The PDK used here is ASAP7 with modified .lib files: the timing, capacitance and power values were changed, while the .lef, .gds and wire RC files are unchanged. All results below are for the modified .lib, and differ from what the original PDK gives.

File: src/rtl/mult_issue_queue.sv
// Operand FIFO and issue controller in front of the add-loop multiplier, with a valid/ready result register.
// Optional build macro MULT_OPERAND_SWAP_EN issues the smaller operand as the loop count.
//
// state  | meaning
// S_IDLE | waiting for a queued pair, an idle multiplier and room in the result register
// S_BUSY | start issued; multiplier still echoing rdy from the start cycle
// S_WAIT | multiplier running; capture product when rdy returns
module mult_issue_queue #(
    parameter int DATA_WIDTH = 8,
    parameter int DEPTH      = 4
) (
    input  logic                      clk,
    input  logic                      rst_b,
    input  logic                      in_valid,
    output logic                      in_ready,
    input  logic [DATA_WIDTH-1:0]     in_a,
    input  logic [DATA_WIDTH-1:0]     in_b,
    output logic                      mul_start,
    output logic [DATA_WIDTH-1:0]     mul_a,
    output logic [DATA_WIDTH-1:0]     mul_b,
    input  logic                      mul_rdy,
    input  logic [2*DATA_WIDTH-1:0]   mul_p,
    output logic                      res_valid,
    input  logic                      res_ready,
    output logic [2*DATA_WIDTH-1:0]   res_p,
    output logic [$clog2(DEPTH):0]    level
);

    localparam int AW = $clog2(DEPTH);
    localparam int LW = AW + 1;

    typedef enum logic [1:0] {
        S_IDLE = 2'd0,
        S_BUSY = 2'd1,
        S_WAIT = 2'd2
    } state_t;

    state_t                    r_state;
    state_t                    w_state_nxt;

    logic [DATA_WIDTH-1:0]     r_mem_a [DEPTH];
    logic [DATA_WIDTH-1:0]     r_mem_b [DEPTH];
    logic [AW-1:0]             r_wr_ptr;
    logic [AW-1:0]             r_rd_ptr;
    logic [LW-1:0]             r_level;

    logic                      r_res_valid;
    logic [2*DATA_WIDTH-1:0]   r_res_p;

    logic                      w_push;
    logic                      w_pop;
    logic                      w_empty;
    logic                      w_full;
    logic                      w_issue;
    logic                      w_capture;
    logic [DATA_WIDTH-1:0]     w_head_a;
    logic [DATA_WIDTH-1:0]     w_head_b;

    assign w_full   = (r_level == LW'(DEPTH));
    assign w_empty  = (r_level == '0);
    assign w_push   = in_valid && !w_full;
    assign w_pop    = w_issue;
    assign w_head_a = r_mem_a[r_rd_ptr];
    assign w_head_b = r_mem_b[r_rd_ptr];

    // Storage is cleared on reset so the head reads 0 before the first push.
    always_ff @(posedge clk or negedge rst_b) begin
        if (!rst_b) begin
            for (int i = 0; i < DEPTH; i++) begin
                r_mem_a[i] <= '0;
                r_mem_b[i] <= '0;
            end
        end else if (w_push) begin
            r_mem_a[r_wr_ptr] <= in_a;
            r_mem_b[r_wr_ptr] <= in_b;
        end
    end

    always_ff @(posedge clk or negedge rst_b) begin
        if (!rst_b) begin
            r_wr_ptr <= '0;
            r_rd_ptr <= '0;
            r_level  <= '0;
        end else begin
            if (w_push) begin
                r_wr_ptr <= r_wr_ptr + AW'(1);
            end
            if (w_pop) begin
                r_rd_ptr <= r_rd_ptr + AW'(1);
            end
            case ({w_push, w_pop})
                2'b10:   r_level <= r_level + LW'(1);
                2'b01:   r_level <= r_level - LW'(1);
                default: r_level <= r_level;
            endcase
        end
    end

    always_ff @(posedge clk or negedge rst_b) begin
        if (!rst_b) begin
            r_state <= S_IDLE;
        end else begin
            r_state <= w_state_nxt;
        end
    end

    always_comb begin
        w_state_nxt = r_state;
        w_issue     = 1'b0;
        w_capture   = 1'b0;
        case (r_state)
            S_IDLE: begin
                if (!w_empty && mul_rdy && (!r_res_valid || res_ready)) begin
                    w_issue     = 1'b1;
                    w_state_nxt = S_BUSY;
                end
            end
            S_BUSY: begin
                // rdy seen here is the start-cycle echo; only its fall matters.
                if (!mul_rdy) begin
                    w_state_nxt = S_WAIT;
                end
            end
            S_WAIT: begin
                if (mul_rdy) begin
                    w_capture   = 1'b1;
                    w_state_nxt = S_IDLE;
                end
            end
            default: begin
                w_state_nxt = S_IDLE;
            end
        endcase
    end

    // A capture in the same cycle as a downstream accept wins and keeps valid high.
    always_ff @(posedge clk or negedge rst_b) begin
        if (!rst_b) begin
            r_res_valid <= 1'b0;
            r_res_p     <= '0;
        end else if (w_capture) begin
            r_res_valid <= 1'b1;
            r_res_p     <= mul_p;
        end else if (r_res_valid && res_ready) begin
            r_res_valid <= 1'b0;
        end
    end

`ifdef MULT_OPERAND_SWAP_EN
    logic w_swap;

    // Equal operands leave the pair as queued.
    assign w_swap = (w_head_b < w_head_a);
    assign mul_a  = w_swap ? w_head_b : w_head_a;
    assign mul_b  = w_swap ? w_head_a : w_head_b;
`else
    assign mul_a  = w_head_a;
    assign mul_b  = w_head_b;
`endif

    assign in_ready  = !w_full;
    assign mul_start = w_issue;
    assign res_valid = r_res_valid;
    assign res_p     = r_res_p;
    assign level     = r_level;

endmodule

File: config.mk
export PLATFORM = asap7
export DESIGN_NAME = mult_issue_queue
export DESIGN_NICKNAME = d
export VERILOG_FILES = /design/src/rtl/mult_issue_queue.sv
export SDC_FILE = /design/constraint.sdc
export NUM_CORES = 1
export LEC_CHECK = 0
export BC_NLDM_LIB_FILES = /design/modified/asap7sc7p5t_AO_RVT_FF_nldm_211120.lib /design/modified/asap7sc7p5t_INVBUF_RVT_FF_nldm_220122.lib /design/modified/asap7sc7p5t_OA_RVT_FF_nldm_211120.lib /design/modified/asap7sc7p5t_SIMPLE_RVT_FF_nldm_211120.lib /design/modified/asap7sc7p5t_SEQ_RVT_FF_nldm_220123.lib
export BUFFER_PORTS_ARGS = -buffer_cell BUFx2_ASAP7_75t_R
export CAP_MARGIN = 30
export CORE_MARGIN = 1
export CORE_UTILIZATION = 30
export CORNER = BC
export CTS_BUF_LIST = BUFx2_ASAP7_75t_R
export CTS_CLUSTER_DIAMETER = 30
export DETAILED_ROUTE_END_ITERATION = 8
export PLACE_DENSITY = 0.51
export SLEW_MARGIN = 40
export SYNTH_ARGS = -nofsm -noshare
export SYNTH_HDL_FRONTEND = slang
export SYNTH_SLANG_ARGS = --single-unit
File: constraint.sdc
# times in ps, capacitances in fF
create_clock -name clk -period 190 [get_ports clk]
set_input_delay 38 -clock clk [delete_from_list [all_inputs] [get_ports clk]]
set_output_delay 38 -clock clk [all_outputs]
set_load 2 [all_outputs]
File: asap7_excerpts/config.mk
# From asap7/config.mk (excerpt)
# The design's config.mk overrides what is set with ?=.
export DONT_USE_CELLS          = *x1p*_ASAP7* *xp*_ASAP7*
export DONT_USE_CELLS          += SDF* ICG*
export PLACE_DENSITY ?= 0.60
export MIN_ROUTING_LAYER       ?= M2
export MIN_CLK_ROUTING_LAYER   ?= M4
export MAX_ROUTING_LAYER       ?= M7
File: asap7_excerpts/tech.lef
# From asap7/lef/asap7_tech_1x_201209.lef (excerpt)
LAYER M1
  TYPE ROUTING ;
  DIRECTION VERTICAL ;
  PITCH 0.036 ;
  WIDTH 0.018 ;
END M1
LAYER M2
  TYPE ROUTING ;
  DIRECTION HORIZONTAL ;
  WIDTH 0.018 ;
  PITCH 0.045 0.036 ;
END M2
LAYER M3
  TYPE ROUTING ;
  DIRECTION VERTICAL ;
  PITCH 0.036 ;
  WIDTH 0.018 ;
END M3
LAYER M4
  TYPE ROUTING ;
  DIRECTION HORIZONTAL ;
  PITCH 0.048 ;
  WIDTH 0.024 ;
END M4
LAYER M5
  TYPE ROUTING ;
  DIRECTION VERTICAL ;
  PITCH 0.048 ;
  WIDTH 0.024 ;
END M5
LAYER M6
  TYPE ROUTING ;
  DIRECTION HORIZONTAL ;
  PITCH 0.064 ;
  WIDTH 0.032 ;
END M6
LAYER M7
  TYPE ROUTING ;
  DIRECTION VERTICAL ;
  PITCH 0.064 ;
  WIDTH 0.032 ;
  TYPE ROUTING ;
  DIRECTION VERTICAL ;
END M7
# From asap7/lef/asap7sc7p5t_28_R_1x_220121a.lef (excerpt)
SITE asap7sc7p5t
  CLASS CORE ;
  SIZE 0.054 BY 0.270 ;
END asap7sc7p5t
File: asap7_excerpts/setRC.tcl
# From asap7/setRC.tcl (excerpt)
# Resistance in kohm and capacitance in fF, per um of wire. Final timing uses extracted values instead.
set_layer_rc -layer M2 -resistance 4.62311E-02 -capacitance 1.84542E-01
set_layer_rc -layer M3 -resistance 3.63251E-02 -capacitance 1.53955E-01
set_layer_rc -layer M4 -resistance 2.03083E-02 -capacitance 1.89434E-01
set_layer_rc -layer M5 -resistance 1.93005E-02 -capacitance 1.71593E-01
set_layer_rc -layer M6 -resistance 1.18619E-02 -capacitance 1.76146E-01
set_layer_rc -layer M7 -resistance 1.25311E-02 -capacitance 1.47030E-01
set_wire_rc -signal -resistance 3.23151E-02 -capacitance 1.73323E-01
set_wire_rc -clock -resistance 5.13971E-02 -capacitance 1.44549E-01
File: asap7_excerpts/modified/cells.lib
/* modified .lib: these are not the original PDK's values */
/* An excerpt, not the whole library; the values are the modified ones that the flow read. It holds,
   for a selection of cell families, the type with the most instances after synthesis (run 1). It
   also covers part of the worst setup path after layout (run 1). Some of that path's arcs have
   their delay table, with only the index points near the path's slews and loads. Of an arc's
   conditions, only those that set its delay on the path are kept. Further tables are examples, with
   their first few index points only. Units and nominal conditions, the same in each file, are given
   once. Everything else is left out. */
/* /design/modified/asap7sc7p5t_AO_RVT_FF_nldm_211120.lib (modified) */
library (asap7sc7p5t_AO_RVT_FF_nldm_211120) {
  delay_model : table_lookup;
  capacitive_load_unit (1,ff);
  leakage_power_unit : "1pW";
  time_unit : "1ps";
  voltage_unit : "1V";
  nom_voltage : 0.77;
  lu_table_template (delay_template_7x7_x1) {
    variable_1 : input_net_transition;
    variable_2 : total_output_net_capacitance;
  }
  power_lut_template (power_template_7x7_x1) {
    variable_1 : input_transition_time;
    variable_2 : total_output_net_capacitance;
  }
  cell (AO21x1_ASAP7_75t_R) {
    area : 0.08748;
    leakage_power () {
      value : 98.4181;
    }
    pin (Y) {
      direction : output;
      function : "(A1 * A2) + (B)";
      max_capacitance : 46.08;
      timing () {
        related_pin : "B";
        timing_sense : positive_unate;
        timing_type : combinational;
        when : "(!A1 * A2)";
        cell_fall (delay_template_7x7_x1) {
          index_1 ("5, 10");
          index_2 ("0.72, 1.44");
          values ( \
            "12.5882, 14.4219", \
            "13.5246, 15.3597" \
          );
        }
      }
      internal_power () {
        related_pin : "B";
        when : "(!A1 * !A2)";
        rise_power (power_template_7x7_x1) {
          index_1 ("5, 10, 20");
          index_2 ("0.72, 1.44, 2.88");
          values ( \
            "0.134528, 0.140857, 0.146345", \
            "0.128069, 0.133276, 0.138957", \
            "0.124286, 0.129007, 0.135006" \
          );
        }
      }
    }
    pin (A1) {
      direction : input;
      capacitance : 0.700609;
    }
    pin (A2) {
      direction : input;
      capacitance : 0.716615;
    }
    pin (B) {
      direction : input;
      capacitance : 0.716943;
    }
  }
}
/* /design/modified/asap7sc7p5t_INVBUF_RVT_FF_nldm_220122.lib (modified) */
library (asap7sc7p5t_INVBUF_RVT_FF_nldm_211120) {
  lu_table_template (delay_template_7x7_x1) {
    variable_1 : input_net_transition;
    variable_2 : total_output_net_capacitance;
  }
  cell (BUFx2_ASAP7_75t_R) {
    area : 0.0729;
    leakage_power () {
      value : 199.181;
    }
    pin (Y) {
      direction : output;
      function : "A";
      max_capacitance : 92.16;
      timing () {
        related_pin : "A";
        timing_sense : positive_unate;
        timing_type : combinational;
        cell_fall (delay_template_7x7_x1) {
          index_1 ("5, 10, 20");
          index_2 ("1.44, 2.88");
          values ( \
            "13.663, 15.9176", \
            "15.3337, 17.59", \
            "18.5218, 20.787" \
          );
        }
      }
    }
    pin (A) {
      direction : input;
      capacitance : 0.577042;
    }
  }
  cell (BUFx4f_ASAP7_75t_R) {
    area : 0.11664;
    pin (Y) {
      direction : output;
      function : "A";
      max_capacitance : 184.32;
      timing () {
        related_pin : "A";
        timing_sense : positive_unate;
        timing_type : combinational;
        cell_fall (delay_template_7x7_x1) {
          index_1 ("5, 10, 20");
          index_2 ("5.76, 11.52, 23.04");
          values ( \
            "15.3063, 19.1564, 26.2559", \
            "17.0318, 20.8747, 27.9883", \
            "20.1087, 23.9669, 31.0389" \
          );
        }
      }
    }
    pin (A) {
      direction : input;
      capacitance : 1.08995;
    }
  }
  cell (BUFx6f_ASAP7_75t_R) {
    area : 0.1458;
    pin (Y) {
      direction : output;
      function : "A";
      max_capacitance : 184.32;
      timing () {
        related_pin : "A";
        timing_sense : positive_unate;
        timing_type : combinational;
        cell_fall (delay_template_7x7_x1) {
          index_1 ("20, 40, 80");
          index_2 ("11.52, 23.04");
          values ( \
            "21.2109, 26.1573", \
            "25.9345, 30.9876", \
            "32.623, 37.8528" \
          );
        }
      }
    }
    pin (A) {
      direction : input;
      capacitance : 1.33316;
    }
  }
  cell (INVx1_ASAP7_75t_R) {
    area : 0.04374;
    leakage_power () {
      value : 66.2109;
    }
    pin (Y) {
      direction : output;
      function : "!A";
      max_capacitance : 46.08;
      timing () {
        related_pin : "A";
        timing_sense : negative_unate;
        timing_type : combinational;
        cell_rise (delay_template_7x7_x1) {
          index_1 ("5, 10, 20");
          index_2 ("0.72, 1.44, 2.88");
          values ( \
            "3.14032, 4.33438, 6.67255", \
            "4.03397, 5.35117, 7.6788", \
            "5.29867, 7.04831, 9.80532" \
          );
        }
      }
    }
    pin (A) {
      direction : input;
      capacitance : 0.772599;
    }
  }
}
/* /design/modified/asap7sc7p5t_OA_RVT_FF_nldm_211120.lib (modified) */
library (asap7sc7p5t_OA_RVT_FF_nldm_211120) {
  lu_table_template (delay_template_7x7_x1) {
    variable_1 : input_net_transition;
    variable_2 : total_output_net_capacitance;
  }
  cell (OA211x2_ASAP7_75t_R) {
    area : 0.11664;
    leakage_power () {
      value : 136.239;
    }
    pin (Y) {
      direction : output;
      function : "(A1 * B * C) + (A2 * B * C)";
      max_capacitance : 92.16;
      timing () {
        related_pin : "A2";
        timing_sense : positive_unate;
        timing_type : combinational;
        cell_fall (delay_template_7x7_x1) {
          index_1 ("20, 40");
          index_2 ("1.44, 2.88");
          values ( \
            "23.955, 26.4628", \
            "29.0293, 31.5166" \
          );
        }
      }
    }
    pin (A1) {
      direction : input;
      capacitance : 0.503284;
    }
    pin (A2) {
      direction : input;
      capacitance : 0.53049;
    }
    pin (B) {
      direction : input;
      capacitance : 0.406426;
    }
    pin (C) {
      direction : input;
      capacitance : 0.415953;
    }
  }
}
/* /design/modified/asap7sc7p5t_SIMPLE_RVT_FF_nldm_211120.lib (modified) */
library (asap7sc7p5t_SIMPLE_RVT_FF_nldm_250407) {
  lu_table_template (delay_template_7x7) {
    variable_1 : input_net_transition;
    variable_2 : total_output_net_capacitance;
  }
  power_lut_template (power_template_7x7) {
    variable_1 : input_transition_time;
    variable_2 : total_output_net_capacitance;
  }
  cell (AND3x1_ASAP7_75t_R) {
    area : 0.08748;
    cell_leakage_power : 125.096;
    leakage_power () {
      value : 125.096;
    }
    pin (Y) {
      direction : output;
      function : "(A * B * C)";
      max_capacitance : 46.08;
      timing () {
        related_pin : "A";
        timing_sense : positive_unate;
        timing_type : combinational;
        cell_rise (delay_template_7x7) {
          index_1 ("5, 10");
          index_2 ("0.72, 1.44");
          values ( \
            "11.2241, 13.0483", \
            "12.1189, 13.9329" \
          );
        }
      }
      internal_power () {
        related_pin : "C";
        rise_power (power_template_7x7) {
          index_1 ("5, 10");
          index_2 ("0.72, 1.44, 2.88");
          values ( \
            "0.365746, 0.375679, 0.387664", \
            "0.354961, 0.364787, 0.37681" \
          );
        }
      }
    }
    pin (A) {
      direction : input;
      capacitance : 0.679455;
    }
    pin (B) {
      direction : input;
      capacitance : 0.636945;
    }
    pin (C) {
      direction : input;
      capacitance : 0.671234;
    }
  }
  cell (NAND2x1_ASAP7_75t_R) {
    area : 0.08748;
    cell_leakage_power : 113.916;
    leakage_power () {
      value : 113.916;
    }
    pin (Y) {
      direction : output;
      function : "(!A) + (!B)";
      max_capacitance : 46.08;
      timing () {
        related_pin : "A";
        timing_sense : negative_unate;
        timing_type : combinational;
        cell_rise (delay_template_7x7) {
          index_1 ("5, 10");
          index_2 ("0.72, 1.44, 2.88");
          values ( \
            "6.97945, 8.78148, 12.2844", \
            "8.45458, 10.2674, 13.7941" \
          );
        }
      }
    }
    pin (A) {
      direction : input;
      capacitance : 0.960292;
    }
    pin (B) {
      direction : input;
      capacitance : 0.961689;
    }
  }
  cell (NOR2x1_ASAP7_75t_R) {
    area : 0.08748;
    cell_leakage_power : 67.8919;
    leakage_power () {
      value : 67.8919;
    }
    pin (Y) {
      direction : output;
      function : "(!A * !B)";
      max_capacitance : 46.08;
      timing () {
        related_pin : "A";
        timing_sense : negative_unate;
        timing_type : combinational;
        cell_rise (delay_template_7x7) {
          index_1 ("5, 10");
          index_2 ("0.72, 1.44, 2.88");
          values ( \
            "7.00172, 8.95111, 12.7639", \
            "8.25938, 10.271, 14.1028" \
          );
        }
      }
    }
    pin (A) {
      direction : input;
      capacitance : 1.19838;
    }
    pin (B) {
      direction : input;
      capacitance : 1.21461;
    }
  }
  cell (OR3x1_ASAP7_75t_R) {
    area : 0.08748;
    cell_leakage_power : 102.657;
    leakage_power () {
      value : 102.657;
    }
    pin (Y) {
      direction : output;
      function : "(A) + (B) + (C)";
      max_capacitance : 46.08;
      timing () {
        related_pin : "A";
        timing_sense : positive_unate;
        timing_type : combinational;
        cell_rise (delay_template_7x7) {
          index_1 ("5, 10, 20");
          index_2 ("0.72, 1.44, 2.88");
          values ( \
            "8.98698, 10.8595, 14.3692", \
            "10.253, 12.1279, 15.6443", \
            "11.9822, 13.8841, 17.4488" \
          );
        }
      }
    }
    pin (A) {
      direction : input;
      capacitance : 0.738675;
    }
    pin (B) {
      direction : input;
      capacitance : 0.692901;
    }
    pin (C) {
      direction : input;
      capacitance : 0.730283;
    }
  }
  cell (TIEHIx1_ASAP7_75t_R) {
    area : 0.04374;
    cell_leakage_power : 1.03782;
    leakage_power () {
      value : 1.03782;
    }
    pin (H) {
      direction : output;
      function : "1";
    }
  }
  cell (XNOR2x2_ASAP7_75t_R) {
    area : 0.16038;
    cell_leakage_power : 280.944;
    leakage_power () {
      value : 280.944;
    }
    pin (Y) {
      direction : output;
      function : "(A * B) + (!A * !B)";
      max_capacitance : 92.16;
      timing () {
        related_pin : "A";
        timing_sense : non_unate;
        timing_type : combinational;
        cell_rise (delay_template_7x7) {
          index_1 ("5, 10, 20");
          index_2 ("1.44, 2.88, 5.76");
          values ( \
            "13.0632, 14.4917, 17.0563", \
            "13.7911, 15.223, 17.785", \
            "15.0651, 16.4952, 19.0638" \
          );
        }
      }
    }
    pin (A) {
      direction : input;
      capacitance : 1.12553;
    }
    pin (B) {
      direction : input;
      capacitance : 1.05491;
    }
  }
}
/* /design/modified/asap7sc7p5t_SEQ_RVT_FF_nldm_220123.lib (modified) */
library (asap7sc7p5t_SEQ_RVT_FF_nldm_220123) {
  lu_table_template (delay_template_7x7) {
    variable_1 : input_net_transition;
    variable_2 : total_output_net_capacitance;
  }
  power_lut_template (passive_power_template_7x1) {
    variable_1 : input_transition_time;
  }
  cell (DFFASRHQNx1_ASAP7_75t_R) {
    area : 0.37908;
    leakage_power () {
      value : 381.342;
    }
    pin (QN) {
      direction : output;
      function : "IQN";
      max_capacitance : 46.08;
      timing () {
        related_pin : "CLK";
        timing_sense : non_unate;
        timing_type : rising_edge;
        cell_fall (delay_template_7x7) {
          index_1 ("10, 20, 40");
          index_2 ("1.44, 2.88, 5.76");
          values ( \
            "44.0768, 50.7092, 60.8211", \
            "47.0126, 53.6541, 63.7665", \
            "51.3667, 57.9985, 68.1192" \
          );
        }
      }
    }
    pin (CLK) {
      direction : input;
      capacitance : 0.523278;
      internal_power () {
        when : "(!D * !RESETN * !SETN * !QN)";
        rise_power (passive_power_template_7x1) {
          index_1 ("5, 10, 20");
          values ( \
            "0.304395, 0.299991, 0.295725" \
          );
        }
      }
    }
    pin (D) {
      direction : input;
      capacitance : 0.648366;
    }
    pin (RESETN) {
      direction : input;
      capacitance : 0.835025;
    }
    pin (SETN) {
      direction : input;
      capacitance : 1.21104;
    }
    ff (IQN,IQNN) {
      clear : "!SETN";
      clocked_on : "CLK";
      next_state : "!D";
      preset : "!RESETN";
    }
  }
}
(results with the modified .lib)
* Cells and area after synthesis (run 1), for the excerpt's cell types
** Instances and area
- DFFASRHQNx1 :: number 90, area 34.117 µm²
- INVx1 :: number 89, area 3.893 µm²
- AO21x1 :: number 76, area 6.648 µm²
- AND3x1 :: number 66, area 5.774 µm²
- NOR2x1 :: number 36, area 3.149 µm²
- NAND2x1 :: number 20, area 1.750 µm²
- OA211x2 :: number 19, area 2.216 µm²
- BUFx2 :: number 17, area 1.239 µm²
- BUFx6f :: number 8, area 1.166 µm²
- XNOR2x2 :: number 4, area 0.642 µm²
- OR3x1 :: number 3, area 0.262 µm²
- BUFx4f :: number 1, area 0.117 µm²
- TIEHIx1 :: number 1, area 0.044 µm²
- other types (13) :: number 63, area 6.546 µm²
- total :: number 493, area 67.564 µm²

* Worst setup path after layout (run 1), arc by arc
With extracted wires. A load is pins plus wire; the timer also models wire resistance, so a delay can differ from the table's value at that load.
** Launch
- Path type :: reg2out
- Clock arrival at the launching flip-flop :: 50.1 ps
** Arcs
- DFFASRHQNx1 :: timing arc CLK to QN, edge in and out rise to fall, input wire delay 0.0 ps, input slew 30.9 ps, output load 2.15 fF, cell delay 52.6 ps, arrival at the output 102.7 ps
- BUFx6f :: timing arc A to Y, edge in and out fall to fall, input wire delay 0.1 ps, input slew 24.6 ps, output load 11.90 fF, cell delay 22.1 ps, arrival at the output 124.9 ps
- BUFx4f :: timing arc A to Y, edge in and out fall to fall, input wire delay 0.6 ps, input slew 14.9 ps, output load 10.94 fF, cell delay 20.4 ps, arrival at the output 145.9 ps
- OA211x2 :: timing arc A2 to Y, edge in and out fall to fall, input wire delay 2.3 ps, input slew 20.6 ps, output load 1.10 fF, cell delay 23.5 ps, arrival at the output 171.6 ps
- AO21x1 :: timing arc B to Y, edge in and out fall to fall, input wire delay 0.2 ps, input slew 9.4 ps, output load 0.80 fF, cell delay 13.6 ps, arrival at the output 185.4 ps
- BUFx2 :: timing arc A to Y, edge in and out fall to fall, input wire delay 0.1 ps, input slew 6.8 ps, output load 2.22 fF, cell delay 15.4 ps, arrival at the output 200.8 ps
** End of the path
- Arrival :: 201.1 ps
- Data required time :: 152.0 ps
- Path slack :: -49.1 ps

(results with the modified .lib)
==> impl_summary.md, run 1 <==
Timing
The number of hold violations in the final report is 0. The minimum clock period after layout is 239 ps. The number of pins exceeding their max-slew limit in the final report is 0. The highest achievable clock rate is 4180 MHz.

For the pin with the worst max-slew slack, the measured transition is 188 ps. The final period utilization is 126%. The worst max-slew margin expressed relative to the limit is 41.3%. Once routing completed, OpenROAD measured the worst setup slack at -49.1 ps.

The setup TNS after final layout is -782 ps. The clock arrives with 3.78 ps of skew. Setup repair after global routing could not meet its margin everywhere. The setup-violating endpoint count in the final report is 18.

Finish
From synthesis to final layout, the design area changed by 27.6%. The area of all placed cells without fillers is 86.2 sq um. After the last flow step, the layout net total stands at 755.

The number of antenna diodes in the final layout is 0. The share of post-route cells with drive strength above 1 is 34.3%. Once layout is complete, the utilization of the core stands at 38.8%.

Yosys
The top cell type by area accounts for 50.5% of the synthesized area. Summing the areas of all xor and xnor instances in the mapped netlist gives 1.19% of the synthesized area. After synthesis, the cell types taking the most area are DFFASRHQNx1_ASAP7_75t_R, AO21x1_ASAP7_75t_R, AND3x1_ASAP7_75t_R. By area, the combinational part of the netlist is dominated by compound AO/OA/AOI/OAI gates. The synthesized netlist devotes 0% of its cell area to adder and majority cells.

The post-synthesis compound-gate area fraction is 20.2%. In this run, synthesis produced a sequential element count of 90. Summing every instance area after synthesis gives 67.6 sq um. A synthesized cell averages 0.137 sq um.

Synthesis produced a netlist whose cell count is 493. The sequential area share after synthesis is 50.5%. In this run, distinct cell masters in the synthesized netlist total 26.

The library cell occupying the most area in the post-synthesis netlist is DFFASRHQNx1_ASAP7_75t_R. For this run, the number of Yosys warnings is 1. The simple-gate area share of the yosys netlist is 17.7%.

Drt
The total iterations of the first detailed-routing run is 4. Summing over every cut layer, the via total after detailed routing is 5109. The iteration-0 DRC count of the detailed router is 136.

The mean routed wirelength per cell is 1.89 um. The remaining routing DRC violations is 0. After detailed routing, the total wire length is 1580 um. After detailed routing, the number of vias per cell comes to 6.13.

In this run the remaining antenna-violating nets after routing total 0.

Global route
Entering global routing, the biggest net connects 67 pins. The sum of overflow across all layers after global routing is 0. The global-route wire length before repair is 2460 um. The via count of the first global-routing pass came to 4603. Across every metal layer, demand over resource in global routing totals 6.79%.

Pwr
Total power for the finished layout comes to 3860 uW. VDD sags by at most 10100 uV. The power per standard cell area is 44800 nW/um^2. The static leakage is 0.0733 uW.

Clock network
Clock latency on the worst-skew pair, taken at its later pin, is 50 ps. In this run the number of H-tree levels came out at 3. TritonCTS built the clock tree. The number of buffers on the longest clock path is 2. The number of clock buffers added by TritonCTS is 9. The clock net in this run drives a total of 90 sinks.

The tree is rooted in a BUFx2_ASAP7_75t_R. The clock transition at the register clock pins on the worst setup and hold paths after CTS is 31 ps.

Critical path
The arrival time of data at the critical path endpoint is 201 ps. The element type at the critical path end is an output port. The start-to-end type of the worst setup path is reg -> out. The startpoint kind of the worst setup timing path is a flop. The depth of the most critical reg-to-reg path is 7. Data on the critical path is required at its endpoint by 152 ps. In this run the worst path has a maximum fanout of 11.

Placed design
The HPWL after detailed placement is 1030 um. After detailed placement, the total cell area comes to 79.7 sq um. The count of buffers added on input and output ports is 74. The placer congestion estimate is 0.545.

Floorplan
Row generation in the floorplan step produced 55 rows. The overall die height is 17.0 um. The region available for standard cell placement spans 222 sq um. Once the floorplan was initialized, standard cells occupied 30.4% of the core. The area of the die is 289 sq um. For this design the top-level I/O count stands at 75. The floorplan die width is 17.0 um.

Outcome
The flow ran to the end, but the final reports show violations. The checks that failed: setup timing.

Flow run
The number of violations of the max-capacitance limit is 0.

Min path
The instance count along the most critical hold path is 3. The tightest min-delay check is of the in -> reg type.
worst max-delay path: stages (launching register included):
cell                     delay [ps]
DFFASRHQNx1_ASAP7_75t_R          53
BUFx6f_ASAP7_75t_R               22
BUFx4f_ASAP7_75t_R               20
OA211x2_ASAP7_75t_R              23
AO21x1_ASAP7_75t_R               14
BUFx2_ASAP7_75t_R                15
cells in the final DEF (no fill, tap or decap), types with 18 or more instances in the layout:
| cell type | count |
|---|---|
| INVx1_ASAP7_75t_R | 93 |
| AO21x1_ASAP7_75t_R | 76 |
| AND3x1_ASAP7_75t_R | 66 |
| OA211x2_ASAP7_75t_R | 19 |
| NAND2x1_ASAP7_75t_R | 18 |
| AO21x2_ASAP7_75t_R | 40 |
| BUFx3_ASAP7_75t_R | 34 |
| NOR2x1_ASAP7_75t_R | 35 |
| TIEHIx1_ASAP7_75t_R | 90 |
| BUFx2_ASAP7_75t_R | 115 |
| DFFASRHQNx1_ASAP7_75t_R | 90 |
routing by layer:
metal  GRT usage, %  vias up  routed length, um
M1                -     1957                  -
M2             16.3     2859                667
M3             13.1      249                747
M4             2.35       44                125
M5             1.65        0                 37
M6                0        0                  0
M7                0        -                  0
Yosys cell counts, drive strengths merged:
| library cell | count |
|---|---|
| AND2 | 5 |
| AND3 | 66 |
| AND4 | 2 |
| AO21 | 116 |
| AOI211 | 1 |
| BUF | 31 |
| DFFASRHQN | 90 |
| INV | 91 |
| NAND2 | 21 |
| NAND3 | 1 |
| NOR2 | 36 |
| OA21 | 3 |
| OA211 | 19 |
| OA31 | 1 |
| OR2 | 1 |
| OR3 | 3 |
| TIEHI | 1 |
| XNOR2 | 4 |
| XOR2 | 1 |
path summary, 6_finish.rpt:
check / start / endpoint / slack, ps
min in group asynchronous: rst_b / r_mem_a[22]$_DFFE_PN0P_ / 9
hold / removal: in_a[3] / r_mem_a[11]$_DFFE_PN0P_ / 6
hold reg to reg: r_mem_b[5]$_DFFE_PN0P_ / r_mem_b[5]$_DFFE_PN0P_ / 45
max in group asynchronous: rst_b / r_mem_a[20]$_DFFE_PN0P_ / 119
setup / recovery: r_rd_ptr[0]$_DFFE_PN0P_ / mul_a[4] / -49
setup reg to reg: level[0]$_DFFE_PN0P_ / r_mem_b[9]$_DFFE_PN0P_ / 4
power by group:
group	total (uW)	switching, uW	internal [uW]
Clock	302	242	60.2
Combinational	2250	1140	1120
Sequential	1310	225	1080
through the flow:
stage               setup slack [ps]  std cells  hold WS (ps)
floorplan                       15.6        582          20.3
global placement                7.90        761          43.3
detailed placement              5.75        761          43.6
CTS                            -51.9        808         0.438
global route                   -61.8        833      -0.00423
finish                         -49.1        833          6.05
flip-flops by register name (all words and copies together) (netlist names):
register and cells:
r_mem_a 32, r_mem_b 32, res_p 16, level 3, r_rd_ptr 2, r_state 2, r_wr_ptr 2, res_valid 1
final cells by class:
type	count	area [sq um]
Fill cell	1128	136
Sequential cell	90	34.1
Multi-Input combinational cell	281	26.8
Timing Repair Buffer	155	13.1
Inverter	91	4.04
Tie cell	90	3.94
Tap cell	110	3.21
Clock buffer	10	0.729
Clock inverter	6	0.277
kinds of logic (layout without fill, tap and decap cells):
logic type             Yosys count  after routing
AO/OA/AOI/OAI                  140            141
AND/OR/NAND/NOR                135            135
buffers and inverters          122            262
flip-flops                      90             90
XOR/XNOR                         5              5
other                            1             90
what timing repair did:
action | 4_1_cts | 5_1_grt
hold buffers | 23 | 20
hold endpoints to repair | 31 | 40
setup endpoints to repair | 19 | 69
resized for setup | 21 | 12
setup buffers | 8 | 4
pin swaps | 4 | 3
cloned | 0 | 1
Power figures use the tool's default switching activity.
==> inputs of run 2 (changes only) <==
- ABC_AREA: default -> 1
- CTS_BUF_LIST: BUFx2_ASAP7_75t_R -> BUFx4_ASAP7_75t_R
(results with the modified .lib)
==> impl_summary.md, run 2 <==
Yosys
For this run, the number of Yosys warnings is 1. After synthesis, the netlist uses 20 different library cells. The commonest cells after synthesis are DFFASRHQNx1_ASAP7_75t_R, NAND2x1_ASAP7_75t_R, AO21x1_ASAP7_75t_R, INVx1_ASAP7_75t_R, OAI21x1_ASAP7_75t_R. For this run, the leading register cell type out of synthesis is DFFASRHQNx1_ASAP7_75t_R. In the post-synthesis netlist, the biggest area contributors are DFFASRHQNx1_ASAP7_75t_R, NAND2x1_ASAP7_75t_R, AO21x1_ASAP7_75t_R.

The cell area after technology mapping is 67.3 sq um. The average cell area after synthesis is 0.142 sq um. The top cell type by area accounts for 50.7% of the synthesized area. The total of flip-flops plus latches after synthesis is 90.

Of all cell types, the one taking the most synthesized area is DFFASRHQNx1_ASAP7_75t_R. In the post-synthesis netlist, the cell with the most instances is DFFASRHQNx1_ASAP7_75t_R. The sequential area share after synthesis is 50.7%. The synthesized netlist cell count is 474. The post-synthesis async set-or-reset flop share is 100%.

Outcome
The final reports fail on setup timing. The run finished, with violations left.

Pwr
In this run the static leakage power is 0.0745 uW. Across the VDD grid, the largest voltage drop is 8110 uV. The power per standard cell area is 44700 nW/um^2.

Timing
Setup repair after global routing could not meet its margin everywhere. Setup violations remaining at the end of the flow were counted as 18. The worst hold slack after final layout is 4.66 ps. In the final timing run, aggregate negative setup slack is -537 ps. The smallest clock period supported by the final layout is computed as 226 ps.

The number of pins exceeding their max-slew limit in the final report was 0. For the final database, setup skew stands at 3.28 ps. The number of hold violations in the final report was 0. The highest achievable clock rate is 4420 MHz. Measured against its own limit, the worst slew margin works out to 67.2%. The worst setup slack after layout is -36.1 ps. The worst path uses 119% of the clock period. The slew of the pin with the lowest slew margin is 105 ps.

Floorplan
Row generation in the floorplan step produced 55 rows. Measured along the y axis, the die boundary spans 17.0 um. The floorplan die width is 17.0 um. For this design the top-level I/O count stands at 75. The die covers 288 sq um. The core footprint is 221 sq um. For this configuration, the core starts out at a cell density of 30.4%.

Drt
For this run, design rule violations remaining after detail routing come to 0. In this run the remaining antenna-violating nets after routing total 0. The iteration-0 DRC count of the detailed router is 63. The detailed router used layers up to and including M5. The M2 wire length is 581 um. The mean routed wirelength per cell is 1.74 um. The routed design uses 124 um of M4 wire.

Wires add up to 1400 um. The total iterations of the first detailed-routing run is 2. After detailed routing, the number of vias per cell comes to 5.74. The total number of vias is 4630. The M3 routed wirelength is 666 um.

Critical path
Traced cell by cell, the critical path runs through BUFx10 > AO21x1 > AO21x1 > NAND2x1 > BUFx2. The critical path data required time is 152 ps. The maximum single-stage delay on the critical path is 51 ps. The depth of the most critical reg-to-reg path is 8. The largest fanout of any net on the critical path is 32.

The start of the worst register-to-register path is level[0]$_DFFE_PN0P_. The critical path buffer and inverter count is 2. The startpoint kind of the worst setup timing path is a flop.

The flop-to-flop setup slack is 2 ps. The critical path is of the reg -> out type. The library cell contributing the largest single delay on the critical path is DFFASRHQNx1_ASAP7_75t_R. STA classifies the critical path endpoint as an output port.

On the critical path the largest part of the delay comes from flip-flops. The capture instance of the worst register-to-register path is r_mem_a[5]$_DFFE_PN0P_. The cell type with the highest occurrence count on the critical path is AO21x1_ASAP7_75t_R.

STA puts the critical path data arrival time at 188 ps.

Global route
The largest net degree at the start of global routing is 33. The sum of overflow across all layers after global routing is 0. The first global-routing pass estimated 2290 um of wire. The total routing usage reported by global routing is 6.20%. The via count of the first global-routing pass is 4647.

Clock network
The library cell used as clock root buffer is BUFx4_ASAP7_75t_R. The clock drives 90 sinks. The clock passes through at most 2 buffers. For the worst-skew pair, the clock arrives at the later sink with an insertion delay of 50 ps.

TritonCTS built the clock tree. The number of buffers inserted during clock tree synthesis is 9. The number of H-tree levels is 3.

Clock-pin slew was measured on the worst setup and hold paths at 20 ps.

Min path
The path class of the tightest hold or removal check is in -> reg. The instance count along the most critical hold path is 3. The path with the worst hold slack has its endpoint at res_valid$_DFFE_PN0P_. The worst hold path begins at res_ready.

Finish
Of the cells placed in the final design, the portion with a size suffix greater than 1 is 32.0%. The area of the multi-input gates is 27.1 sq um. The synthesis-to-layout area growth is 27.2%. The count of antenna diodes in the layout is 0. Fill cells in the final layout number 1102.

The finished layout holds 806 standard cells, fillers aside. The number of nets in the layout is 729. The top cell types in the final layout, fill and taps aside, are BUFx2_ASAP7_75t_R, DFFASRHQNx1_ASAP7_75t_R, TIEHIx1_ASAP7_75t_R. The library cell used most frequently in the layout, excluding fill and tap cells, is BUFx2_ASAP7_75t_R. The sequential cells in the finished layout cover a total of 34.1 sq um.

Placed design
The HPWL after detailed placement is 968 um. The count of input and output buffers is 74. Counting tap cells, the placed design contains a total of 743 instances.

At the end of routability-driven placement, the weighted congestion stood at 0.528.

Flow run
Max-cap violations in this run came to 0.
==> run 2: how the worst max path moves through the flow <==
| stage | startpoint | endpoint | slack (ps) | cells past startpoint |
|---|---|---|---|---|
| 4_1_cts | r_rd_ptr[1]$_DFFE_PN0P_ | mul_b[3] | -38 | 5 |
| 3_5_place_dp | level[0]$_DFFE_PN0P_ | r_mem_a[9]$_DFFE_PN0P_ | 15 | 5 |
| 3_3_place_gp | r_rd_ptr[1]$_DFFE_PN0P_ | mul_b[3] | 17 | 5 |
| 2_1_floorplan | level[0]$_DFFE_PN0P_ | r_mem_a[16]$_DFFE_PN0P_ | 8 | 8 |
| 6_report | r_rd_ptr[1]$_DFFE_PN0P_ | mul_b[2] | -36 | 5 |
| 5_1_grt | r_rd_ptr[1]$_DFFE_PN0P_ | mul_b[3] | -44 | 5 |
==> run 2: per-stage QoR <==
step	setup WS [ps]	cell area, sq um	utilization, %	total power, uW
after floorplan	7.60	71.2	-	2960
after global routing	-43.8	85.6	38.7	4000
after global placement	17.2	79.5	35.9	3330
after CTS	-38.3	83.8	37.9	3800
after detailed placement	15.2	79.5	35.9	3350
final	-36.1	85.6	38.7	3820
==> run 2: logic make-up (layout without fill, tap and decap cells) <==
group                  Yosys count  after routing  share of synthesized area (%)
buffers and inverters          107            240                           9.43
other                            1             90                         0.0650
AO/OA/AOI/OAI                  153            153                           22.4
AND/OR/NAND/NOR                116            116                           15.7
XOR/XNOR                         7              7                           1.67
flip-flops                      90             90                           50.7
==> run 2: cell type report <==
class	count	area share, %
Tap cell	110	3.75
Multi-Input combinational cell	276	31.7
Timing Repair Buffer	144	14.4
Clock inverter	5	0.307
Sequential cell	90	39.9
Inverter	81	4.17
Tie cell	90	4.60
Clock buffer	10	1.19
==> run 2: timing repair <==
action,CTS,global route
hold buffers,22,13
setup endpoints to repair,20,50
setup buffers,10,3
pin swaps,5,10
resized for setup,24,12
endpoints found under the hold margin,62,13
==> run 2: where the power goes <==
part	internal, uW	leakage [uW]	switching, uW
sequential	1090	0.0211	210
clock	104	0.00201	241
combinational	1030	0.0514	1150
==> run 2: per-layer routing <==
metal  global-route usage, %  vias up
M4                      2.68       36
M5                      1.57        0
M2                      14.2     2569
M6                         0        0
M7                         0        -
M3                      12.0      202
M1                         -     1823
==> run 2: worst min-delay path: cells and delay by family <==
kind                   cells  cell delay, ps
buffers and inverters      2              25
AO/OA/AOI/OAI              1               6
